[src/rtl/iou_pkg.sv]
// Shared IOU definitions: register byte addresses and CTRL/STATUS bit layout
// for the display data controller.
package iou_pkg;

   localparam logic [7:0] DISP_DATA_ADDR   = 8'h00;
   localparam logic [7:0] DISP_CTRL_ADDR   = 8'h04;
   localparam logic [7:0] DISP_STATUS_ADDR = 8'h08;

   localparam int CTRL_ENTRY_BIT  = 0;
   localparam int STATUS_DONE_BIT = 0;
   localparam int STATUS_CNT_LSB  = 4;
   localparam int STATUS_CNT_W    = 3;

   // Pack DONE flag and digit count into the STATUS read word.
   function automatic logic [31:0] status_word(input logic done, input logic [STATUS_CNT_W-1:0] cnt);
      status_word = '0;
      status_word[STATUS_DONE_BIT] = done;
      status_word[STATUS_CNT_LSB +: STATUS_CNT_W] = cnt;
   endfunction

endpackage

[src/rtl/disp_data_ctrl_if.sv]
// CPU I/O bus seen by the display data controller. The CPU side is the
// master; the register block is the slave and returns registered read data.
interface disp_data_ctrl_if;
   logic        io_we;
   logic        io_re;
   logic [7:0]  io_addr;
   logic [31:0] io_wdata;
   logic [31:0] io_rdata;

   modport master (output io_we, output io_re, output io_addr, output io_wdata, input io_rdata);
   modport slave  (input io_we, input io_re, input io_addr, input io_wdata, output io_rdata);
endinterface

[src/rtl/disp_data_ctrl_debounce.sv]
// btn_debounce: 2-FF synchroniser, down-counter debouncer and rising-edge
// press pulse. The debounced level follows the synchronised button only
// after it has differed from it for DB_CYCLES consecutive cycles; any return
// to the debounced level reloads the counter.
module btn_debounce #(
   parameter logic [19:0] DB_CYCLES = 20'd1000000
) (
   input  logic clk,
   input  logic rst,
   input  logic i_btn,
   output logic o_press
);

   localparam logic [19:0] LP_RELOAD = DB_CYCLES - 20'd1;

   logic        r_sync1;
   logic        r_sync2;
   logic        r_level;
   logic        r_press;
   logic [19:0] r_cnt;

   // Synchronise, count the stable interval and emit a one-cycle press pulse.
   always_ff @(posedge clk or posedge rst) begin
      if (rst) begin
         r_sync1 <= 1'b0;
         r_sync2 <= 1'b0;
         r_level <= 1'b0;
         r_press <= 1'b0;
         r_cnt   <= LP_RELOAD;
      end else begin
         r_sync1 <= i_btn;
         r_sync2 <= r_sync1;
         r_press <= 1'b0;
         if (r_sync2 == r_level) begin
            r_cnt <= LP_RELOAD;
         end else if (r_cnt == 20'd0) begin
            r_level <= r_sync2;
            r_press <= r_sync2;
            r_cnt   <= LP_RELOAD;
         end else begin
            r_cnt <= r_cnt - 20'd1;
         end
      end
   end

   assign o_press = r_press;

endmodule

[src/rtl/disp_data_ctrl.sv]
// disp_data_ctrl: memory-mapped source of the 32-bit word on the 7-segment
// scanner. DATA is bus read/write; with DISP_ENTRY_EN defined, a debounced
// button shifts switch digits into DATA while CTRL.ENTRY is set, and STATUS
// reports the digit count and an 8-digit DONE flag (cleared by reading it).
// Without DISP_ENTRY_EN, sw/btn are ignored and CTRL/STATUS read as zero.
module disp_data_ctrl
   import iou_pkg::*;
#(
   parameter logic [19:0] DB_CYCLES = 20'd1000000,
   parameter logic [31:0] RESET_VAL = 32'h0000_0000
) (
   input  logic              clk,
   input  logic              rst,
   disp_data_ctrl_if.slave   bus,
   input  logic [3:0]        sw,
   input  logic              btn,
   output logic [31:0]       disp_data
);

   logic        w_wr_data;
   logic        w_wr_ctrl;
   logic        w_rd_status;
   logic        w_shift;
   logic [31:0] w_ctrl_val;
   logic [31:0] w_status_val;
   logic [31:0] w_rd_val;
   logic [31:0] r_data;
   logic [31:0] r_rdata;

   assign w_wr_data   = bus.io_we && (bus.io_addr == DISP_DATA_ADDR);
   assign w_wr_ctrl   = bus.io_we && (bus.io_addr == DISP_CTRL_ADDR);
   assign w_rd_status = bus.io_re && (bus.io_addr == DISP_STATUS_ADDR);

`ifdef DISP_ENTRY_EN
   logic                    w_press;
   logic                    r_entry;
   logic                    r_done;
   logic [STATUS_CNT_W-1:0] r_count;

   btn_debounce #(.DB_CYCLES(DB_CYCLES)) u_debounce (
      .clk     (clk),
      .rst     (rst),
      .i_btn   (btn),
      .o_press (w_press)
   );

   assign w_shift      = w_press && r_entry;
   assign w_ctrl_val   = 32'(r_entry) << CTRL_ENTRY_BIT;
   assign w_status_val = status_word(r_done, r_count);

   // Entry control: CTRL write restarts the digit count; a colliding DATA
   // write discards the shift and clears the count; the 8th digit sets DONE.
   always_ff @(posedge clk or posedge rst) begin
      if (rst) begin
         r_entry <= 1'b0;
         r_done  <= 1'b0;
         r_count <= '0;
      end else begin
         if (w_wr_ctrl) begin
            r_entry <= bus.io_wdata[CTRL_ENTRY_BIT];
            r_count <= '0;
         end else if (w_shift) begin
            r_count <= w_wr_data ? '0 : r_count + 1'b1;
         end
         if (w_shift && !w_wr_data && !w_wr_ctrl && (r_count == 3'd7)) begin
            r_done <= 1'b1;
         end else if (w_rd_status) begin
            r_done <= 1'b0;
         end
      end
   end
`else
   logic w_unused;

   assign w_shift      = 1'b0;
   assign w_ctrl_val   = '0;
   assign w_status_val = '0;
   assign w_unused     = ^{sw, btn, w_wr_ctrl, w_rd_status, DB_CYCLES};
`endif

   // Read mux over the pre-write register values.
   always_comb begin
      w_rd_val = '0;
      case (bus.io_addr)
         DISP_DATA_ADDR:   w_rd_val = r_data;
         DISP_CTRL_ADDR:   w_rd_val = w_ctrl_val;
         DISP_STATUS_ADDR: w_rd_val = w_status_val;
         default:          w_rd_val = '0;
      endcase
   end

   // DATA register (bus write beats a digit shift) and registered read data.
   always_ff @(posedge clk or posedge rst) begin
      if (rst) begin
         r_data  <= RESET_VAL;
         r_rdata <= '0;
      end else begin
         if (w_wr_data) begin
            r_data <= bus.io_wdata;
         end else if (w_shift) begin
            r_data <= {r_data[27:0], sw};
         end
         if (bus.io_re) begin
            r_rdata <= w_rd_val;
         end
      end
   end

   assign bus.io_rdata = r_rdata;
   assign disp_data    = r_data;

endmodule

[src/flat_wrapper.sv]
// flat-port wrapper written by rule: the top's interface ports become plain ports
module disp_data_ctrl_flat import iou_pkg::*;
#(
   parameter logic [19:0] DB_CYCLES = 20'd1000000,
   parameter logic [31:0] RESET_VAL = 32'h0000_0000
)
  (clk, rst, sw, btn, disp_data, bus_io_we, bus_io_re, bus_io_addr, bus_io_wdata, bus_io_rdata);
  disp_data_ctrl_if bus_i ();
  input  logic clk;
  input  logic rst;
  input  logic [3:0] sw;
  input  logic btn;
  output logic [31:0] disp_data;
  input wire logic [$bits(bus_i.io_we)-1:0] bus_io_we;
  input wire logic [$bits(bus_i.io_re)-1:0] bus_io_re;
  input wire logic [$bits(bus_i.io_addr)-1:0] bus_io_addr;
  input wire logic [$bits(bus_i.io_wdata)-1:0] bus_io_wdata;
  output wire logic [$bits(bus_i.io_rdata)-1:0] bus_io_rdata;
  assign bus_i.io_we = bus_io_we;
  assign bus_i.io_re = bus_io_re;
  assign bus_i.io_addr = bus_io_addr;
  assign bus_i.io_wdata = bus_io_wdata;
  assign bus_io_rdata = bus_i.io_rdata;
  disp_data_ctrl #(.DB_CYCLES(DB_CYCLES), .RESET_VAL(RESET_VAL)) u_core (.clk(clk), .rst(rst), .bus(bus_i), .sw(sw), .btn(btn), .disp_data(disp_data));
endmodule
[config.mk]
export PLATFORM = ihp-sg13g2
export DESIGN_NAME = disp_data_ctrl_flat
export DESIGN_NICKNAME = d
export VERILOG_FILES = /design/src/rtl/iou_pkg.sv /design/src/rtl/disp_data_ctrl_if.sv /design/src/rtl/disp_data_ctrl_debounce.sv /design/src/rtl/disp_data_ctrl.sv /design/src/flat_wrapper.sv
export SDC_FILE = /design/constraint.sdc
export NUM_CORES = 1
export LEC_CHECK = 0
export ABC_AREA = 0
export BUFFER_PORTS_ARGS = -buffer_cell sg13g2_buf_4
export CORE_MARGIN = 22
export CORE_UTILIZATION = 35
export DETAILED_ROUTE_END_ITERATION = 16
export SLEW_MARGIN = 5
export SYNTH_ARGS = -nofsm -noshare
export SYNTH_HDL_FRONTEND = slang
export SYNTH_SLANG_ARGS = --single-unit
[constraint.sdc]
create_clock -name clk -period 1.7 [get_ports clk]
set_input_delay 0.17 -clock clk [delete_from_list [all_inputs] [get_ports clk]]
set_output_delay 0.17 -clock clk [all_outputs]
set_load 0.02 [all_outputs]
; Word-level counts from Yosys, hierarchy flattened
; Index checks and enable logic that the tools add are counted.
[word_totals]
register_bits = 64
inputBits = 49
out_inout_bits = 64
wordCells = 6
[classes]
n_mux = 2
reduce_logical = 2
[op_table]
columns = cell, count
row1 = $mux 32, 2
row2 = $logic_not 8->1, 1
row3 = $logic_and 1x1->1, 1

; Depth between registers and ports, before layout
; Gate-level depths: netlist of run 1.
[logic_depth]
word_depth = 3
ltp_mapped = 5
mapped_depth_nobuf = 3

; Least setup slack after synthesis of run 1
; Ideal clock, no wire load.
[synth_timing]
path_type = input -> register
from = input bus_io_addr[6]
to = register u_core.r_data[0], in the netlist u_core.disp_data[0]
arrival_time_ns = 0.887
required_ns = 1.581
path_slack_ns = 0.694
path_stages = 5
path_cell_list = nor4_2 > nand3_1 > buf_1 > buf_2 > mux2_1
[synth_via]
elab_chain_len = 2
[synth_rtl]
columns = element, line_no
row1 = start: declaration, flat_wrapper.sv:16  ; input wire logic [$bits(bus_i.io_addr)-1:0] bus_io_addr;
row2 = $logic_not 8->1, disp_data_ctrl.sv:30  ; assign w_wr_data = bus.io_we && (bus.io_addr == DISP_DATA_ADDR);
row3 = $logic_and 1x1->1, disp_data_ctrl.sv:30
row4 = end signal: assignment, disp_data_ctrl.sv:99  ; r_data <= bus.io_wdata;
row5 = end signal: assignment, disp_data_ctrl.sv:101  ; r_data <= {r_data[27:0], sw};
row6 = end: declaration, disp_data_ctrl.sv:27  ; logic [31:0] r_data;
; No other way between the ends.
; A chain may end at the register's enable or synchronous reset.

; Final worst setup path of run 1
[layout_timing]
from = input bus_io_addr[6]
to = register u_core.r_rdata[31], in the netlist u_core.bus.io_rdata[31]
[layout_via]
elab_chain_len = 2
[layout_rtl]
columns = element, line_no
row1 = $logic_not 8->1, disp_data_ctrl.sv:84  ; case (bus.io_addr)
row2 = $mux 32, disp_data_ctrl.sv:84
row3 = end signal: assignment, disp_data_ctrl.sv:104  ; r_rdata <= w_rd_val;
row4 = end: declaration, disp_data_ctrl.sv:28  ; logic [31:0] r_rdata;
; No other way between the ends.

==> results of run 1 <==
## final timing paths
path                                                  endpoint  slack [ps]                          startpoint
max                        u_core.bus.io_rdata[31]$_DFFE_PP0P_         680                      bus_io_addr[6]
min                           u_core.disp_data[31]$_DFFE_PP0P_          30                    bus_io_wdata[31]
max reg2reg                u_core.bus.io_rdata[23]$_DFFE_PP0P_        1170    u_core.disp_data[23]$_DFFE_PP0P_
min reg2reg                 u_core.bus.io_rdata[2]$_DFFE_PP0P_         290  u_core.bus.io_rdata[2]$_DFFE_PP0P_
max in group asynchronous   u_core.bus.io_rdata[0]$_DFFE_PP0P_        1100                                 rst
min in group asynchronous     u_core.disp_data[19]$_DFFE_PP0P_         120                                 rst
## area by class of cell
class | instances | area (sq um)
Multi-Input combinational cell | 99 | 1270
Timing Repair Buffer | 168 | 2220
Clock buffer | 17 | 392
Inverter | 33 | 180
Fill cell | 696 | 5920
Sequential cell | 64 | 3140
## stage by stage
step | power, W | utilization (%) | worst slack [ps] | cells
floorplan | 0.00219 | - | 201 | 213
global placement | 0.00231 | 48.9 | 358 | 340
detailed placement | 0.00231 | 48.9 | 347 | 340
CTS | 0.00343 | 52.0 | 689 | 358
global route | 0.00354 | 54.9 | 579 | 381
finish | 0.00344 | 54.9 | 684 | 381
## cell usage after synthesis
cell type   n  area, sq um
nand4_1    32          348
o21ai_1    32          290
buf_2       3         27.2
buf_1      14          102
mux2_1     32          581
inv_1      33          180
nor4_2      2         43.5
nand3_1     1         9.07
dfrbpq_1   64         3140
## registers in the layout (all words and copies together) (netlist names)
name                 cells
u_core.disp_data        32
u_core.bus.io_rdata     32
## logic make-up (layout without fill, tap and decap cells)
group | after synthesis | count (layout)
buffers and inverters | 50 | 218
AO/OA/AOI/OAI | 32 | 32
flip-flops | 64 | 64
AND/OR/NAND/NOR | 35 | 35
multiplexers | 32 | 32
## critical path: cells and delay by family
family / cells / cell delay, ps
buffers and inverters: 4 / 680
and+or+nand+nor: 2 / 310
AOI/OAI and AO/OA: 1 / 60
## where the power goes
group | total, W | internal (W) | switching (W)
logic | 0.000225 | 0.000133 | 0.0000914
clock network | 0.00111 | 0.000709 | 0.000405
registers | 0.00210 | 0.00208 | 0.0000192
total | 0.00344 | 0.00293 | 0.000515
## metal layers
metal   track usage, %  up-vias  share of wire, %
Metal5               0        -              0.14
Metal4               0        2              0.60
Metal3            10.3       18                46
Metal1               -     1135                 -
Metal2            14.3      922                54
==> metrics.cfg, run 1 <==
[run_status]
status = finished with violations
failed_checks = fanout limit

[global_routing]
overflow = 0
grt_use_total_pct = 6.06
grt_pass1_wl_um = 16600
grt_max_degree = 17
grt_antenna_before_repair = 0
first_global_vias = 2272

[setup_path]
crit_chain = buf_4 > nor4_2 > buf_1 > buf_1 > buf_1 > nand4_1 > o21ai_1
worst_setup_path_start_kind = primary input
end_kind = flop
path_max_fanout = 8
crit_slowest_cell = buf_1
worst_r2r_path_depth = 2
critPathArrivalTime_ps = 1220
max_stage_delay_ps = 210
crit_required_ps = 1900
path_class = primary input to flop
crit_path_frequent_cell = buf_1

[synthesis]
synth_warnings = 1
synth-xor-area-share_pct = 0
synthSimpleGateAreaFrac_pct = 8.50
synthMuxAreaShare_pct = 12.3
synth_comb_area_leader = multiplexers
syn-num-nets = 262
avgSynthCellArea_sq_um = 22.1
synth.distinct_cells = 9
synthCells = 213
synth_area_sq_mm = 0.00472
seq_area_frac_synth_pct = 66.5
synth_compound_area_share_pct = 6.16
ys_ff_latch = 64

[clock_tree]
clkTransAtPathRegs_ps = 30
htreeDepth = 4
cts_root_buf = buf_4
cts_resized = 0
cts_hold_buf = 1
clock_path_buffers = 2
cts_setup_buffers = 0
cts.sinks = 64
cts_tree = done
clk_latency_ps = 340
cts_buffers = 17

[floorplanning]
taps = 0
row_count = 30
die_y_um = 160
die_x_um = 160
die-area_sq_mm = 0.0256
initial_core_util_pct = 35.9
core_area_sq_mm = 0.0131
ios = 113

[route]
ant_nets = 0
route.metal4.wl_um = 68
vias_per_cell = 5.45
drt_pass1_iterations = 4
wl_metal3_um = 5140
drc = 0
first_iter_violations = 102
detail_route.wirelength.metal2_um = 6020
vias = 2077
wirelength_um = 11200
wl_per_cell_um = 29.5

[cells_and_area]
final_common_cell = buf_4
nets = 432
postLayoutCellArea_sq_mm = 0.00720
post_route_cells_drive_above_1_share_pct = 33.9
layout_common_cells = 108 x buf_4, 64 x dfrbpq_1, 34 x buf_1
areaGrowthSynthToFinish_pct = 52.6
diodes = 0

[run]
max-cap-violations = 0

[placement]
port_buffers = 107
dp_hpwl_um = 8790
placed_cell_area_sq_mm = 0.00641
place.gp.congestion = 0.564

[worst_hold_path]
min_path_cells = 2
hp-class = primary input to flop

[sta]
whs_ps = 25.3
finalMaxSlewViolations = 0
slew_headroom_pct = 90.6
worst_pin_slew_ps = 237
period_needed_ps = 1020
rsz0062_at_grt = false
timing.fmax_mhz = 984
finalHoldViolCount = 0
setup_viol = 0
finClkSkew_ps = 11.7
fanout_violations = 1
period_share_pct = 59.8
setup_tns_ps = 0

[power]
powerDensity_mw_per_mm2 = 478
peakVddDrop_mv = 10.7
p_leak_nw = 434

(Power assumes the default switching activity.)
==> run 2: changes to the inputs <==
==> constraint.sdc (replaced) <==
create_clock -name clk -period 0.9 [get_ports clk]
set_input_delay 0.09 -clock clk [delete_from_list [all_inputs] [get_ports clk]]
set_output_delay 0.09 -clock clk [all_outputs]
set_load 0.02 [all_outputs]
==> metrics.cfg, run 2 (same netlist as run 1, synthesis figures left out) <==
[sta]
fin_ws_ps = 134  ; was 684 ps
period_needed_ps = 766
setup_viol = 0  ; unchanged
finClkSkew_ps = 4.52  ; was 11.7 ps
period_share_pct = 85.1
worst_pin_slew_ps = 232  ; was 237 ps
finalMaxSlewViolations = 0  ; unchanged
rsz0062_at_grt = false  ; unchanged
slew_headroom_pct = 90.7  ; was 90.6%
timing.fmax_mhz = 1310
fanout_violations = 1  ; unchanged
finalHoldViolCount = 0  ; unchanged

[power]
power_w = 0.00655  ; was 0.00344 W
powerDensity_mw_per_mm2 = 849  ; was 478 mW/mm^2
peakVddDrop_mv = 11.5  ; was 10.7 mV
p_leak_nw = 419  ; was 434 nW

[placement]
dp_hpwl_um = 9200  ; was 8790 um
place.gp.congestion = 0.571  ; was 0.564
port_buffers = 107  ; unchanged
dp_slack_ps = -56.9  ; was 347 ps

[floorplanning]
taps = 0  ; unchanged
ios = 113  ; unchanged
initial_core_util_pct = 35.9  ; unchanged
row_count = 30  ; unchanged
core_area_sq_mm = 0.0131  ; unchanged
die_y_um = 160  ; unchanged
die-area_sq_mm = 0.0256  ; unchanged
die_x_um = 160  ; unchanged

[run]
max-cap-violations = 0  ; unchanged

[cells_and_area]
nets = 457  ; was 432
diodes = 0  ; unchanged
areaGrowthSynthToFinish_pct = 63.7  ; was 52.6%
layout_common_cells = 110 x buf_4, 64 x dfrbpq_1, 33 x dlygate4sd3_1  ; was 108 x buf_4, 64 x dfrbpq_1, 34 x buf_1
post_route_cells_drive_above_1_share_pct = 37.7  ; was 33.9%
final_common_cell = buf_4  ; unchanged

[setup_path]
ff2ff_setup_slack_ps = 350  ; was 1170 ps
critPathArrivalTime_ps = 680  ; was 1220 ps
path_delay_family = flip-flops  ; was buffers and inverters
r2r-start = u_core.disp_data[4]$_DFFE_PP0P_  ; was u_core.disp_data[23]$_DFFE_PP0P_
crit_slowest_cell = dfrbpq_1  ; was buf_1
worst-path-buf-inv = 1  ; was 4
path_max_fanout = 3  ; was 8
path_class = flop to primary output  ; was primary input to flop
crit_required_ps = 810  ; was 1900 ps
max_stage_delay_ps = 220  ; was 210 ps
worst_setup_path_start_kind = flop  ; was primary input
end_kind = primary output  ; was flop
worst_r2r_path_depth = 2  ; unchanged
crit_chain = buf_4  ; was buf_4 > nor4_2 > buf_1 > buf_1 > buf_1 > nand4_1 > o21ai_1
worstReg2RegEnd = u_core.bus.io_rdata[4]$_DFFE_PP0P_  ; was u_core.bus.io_rdata[23]$_DFFE_PP0P_

[clock_tree]
clkTransAtPathRegs_ps = 30  ; about the same
htreeDepth = 4  ; unchanged
clock_path_buffers = 2  ; unchanged
cts.sinks = 64  ; unchanged
cts_buffers = 17  ; unchanged
cts_tree = done  ; unchanged
clk_latency_ps = 330  ; was 340 ps
cts_root_buf = buf_4  ; unchanged

[global_routing]
first_global_vias = 2434  ; was 2272
grt_use_total_pct = 6.50  ; was 6.06%
grt_max_degree = 17  ; unchanged
grt_antenna_before_repair = 0  ; unchanged
overflow = 0  ; unchanged
grt_pass1_wl_um = 18100  ; was 16600 um

[route]
wirelength_um = 11800  ; was 11200 um
vias_per_cell = 5.37  ; was 5.45
wl_per_cell_um = 29.0  ; was 29.5 um
drt_pass1_iterations = 4  ; unchanged
ant_nets = 0  ; unchanged
drc = 0  ; unchanged
vias = 2182  ; was 2077
first_iter_violations = 67  ; was 102

[run_status]
failed_checks = fanout limit  ; unchanged
status = finished with violations  ; unchanged

[worst_hold_path]
hp-class = primary input to async pin  ; was primary input to flop

-- run 2: changes by cell type in the layout (fill, tap and decap cells not counted), sizes merged --
cell,delta
dlygate4sd3,+9
buf,+16
-- run 2: layout make-up --
class                           instances  area (sq um)
Sequential cell                        64          3140
Clock buffer                           17           392
Inverter                               33           181
Timing Repair Buffer                  193          2740
Fill cell                             648          5400
Multi-Input combinational cell         99          1270
-- run 2: metrics by stage --
step | TNS, ps | cells | hold slack, ps | cell area [sq um] | utilization (%)
floorplan | -769 | 213 | 221 | 4720 | -
global placement | -810 | 356 | 282 | 6790 | 51.7
detailed placement | -1790 | 356 | 284 | 6790 | 51.7
CTS | 0 | 406 | 125 | 7720 | 58.8
global route | 0 | 406 | 139 | 7720 | 58.8
finish | 0 | 406 | 138 | 7720 | 58.8
-- run 2: power by group --
part / switching (W) / internal (W)
registers: 0.0000375 / 0.00394
clock network: 0.000746 / 0.00134
logic: 0.000188 / 0.000306
-- run 2: worst max-delay path by stage --
stage                                startpoint                                   to  slack (ps)  cells after the start
2_1_floorplan                    bus_io_addr[6]      u_core.disp_data[0]$_DFFE_PP0P_         -30                      5
3_3_place_gp                     bus_io_addr[6]  u_core.bus.io_rdata[16]$_DFFE_PP0P_         -50                      7
3_5_place_dp                     bus_io_addr[6]     u_core.disp_data[23]$_DFFE_PP0P_         -60                      6
4_1_cts        u_core.disp_data[15]$_DFFE_PP0P_                        disp_data[15]         120                      1
5_1_grt                               bus_io_re  u_core.bus.io_rdata[10]$_DFFE_PP0P_          70                      6
6_report       u_core.disp_data[15]$_DFFE_PP0P_                        disp_data[15]         130                      1
-- run 2: routing by layer --
metal / track usage, % / routed length, um / part of all wire, % / vias to the layer above
Metal1: - / - / - / 1187
Metal2: 15.6 / 6390 / 54 / 982
Metal3: 10.9 / 5340 / 45 / 13
Metal4: 0 / 43 / 0.37 / 0
Metal5: 0 / 0 / 0 / -
-- run 2: repair_timing --
item / in CTS / in global routing
setup buffers: 0 / 0
gates resized for setup: 0 / 0
hold buffers: 33 / 0
endpoints found under the hold margin: 33 / 0
-- run 2: tightest hold or removal path, cell delays in order --
cell and delay, ps:
buf_4 60, inv_2 100, buf_8 120
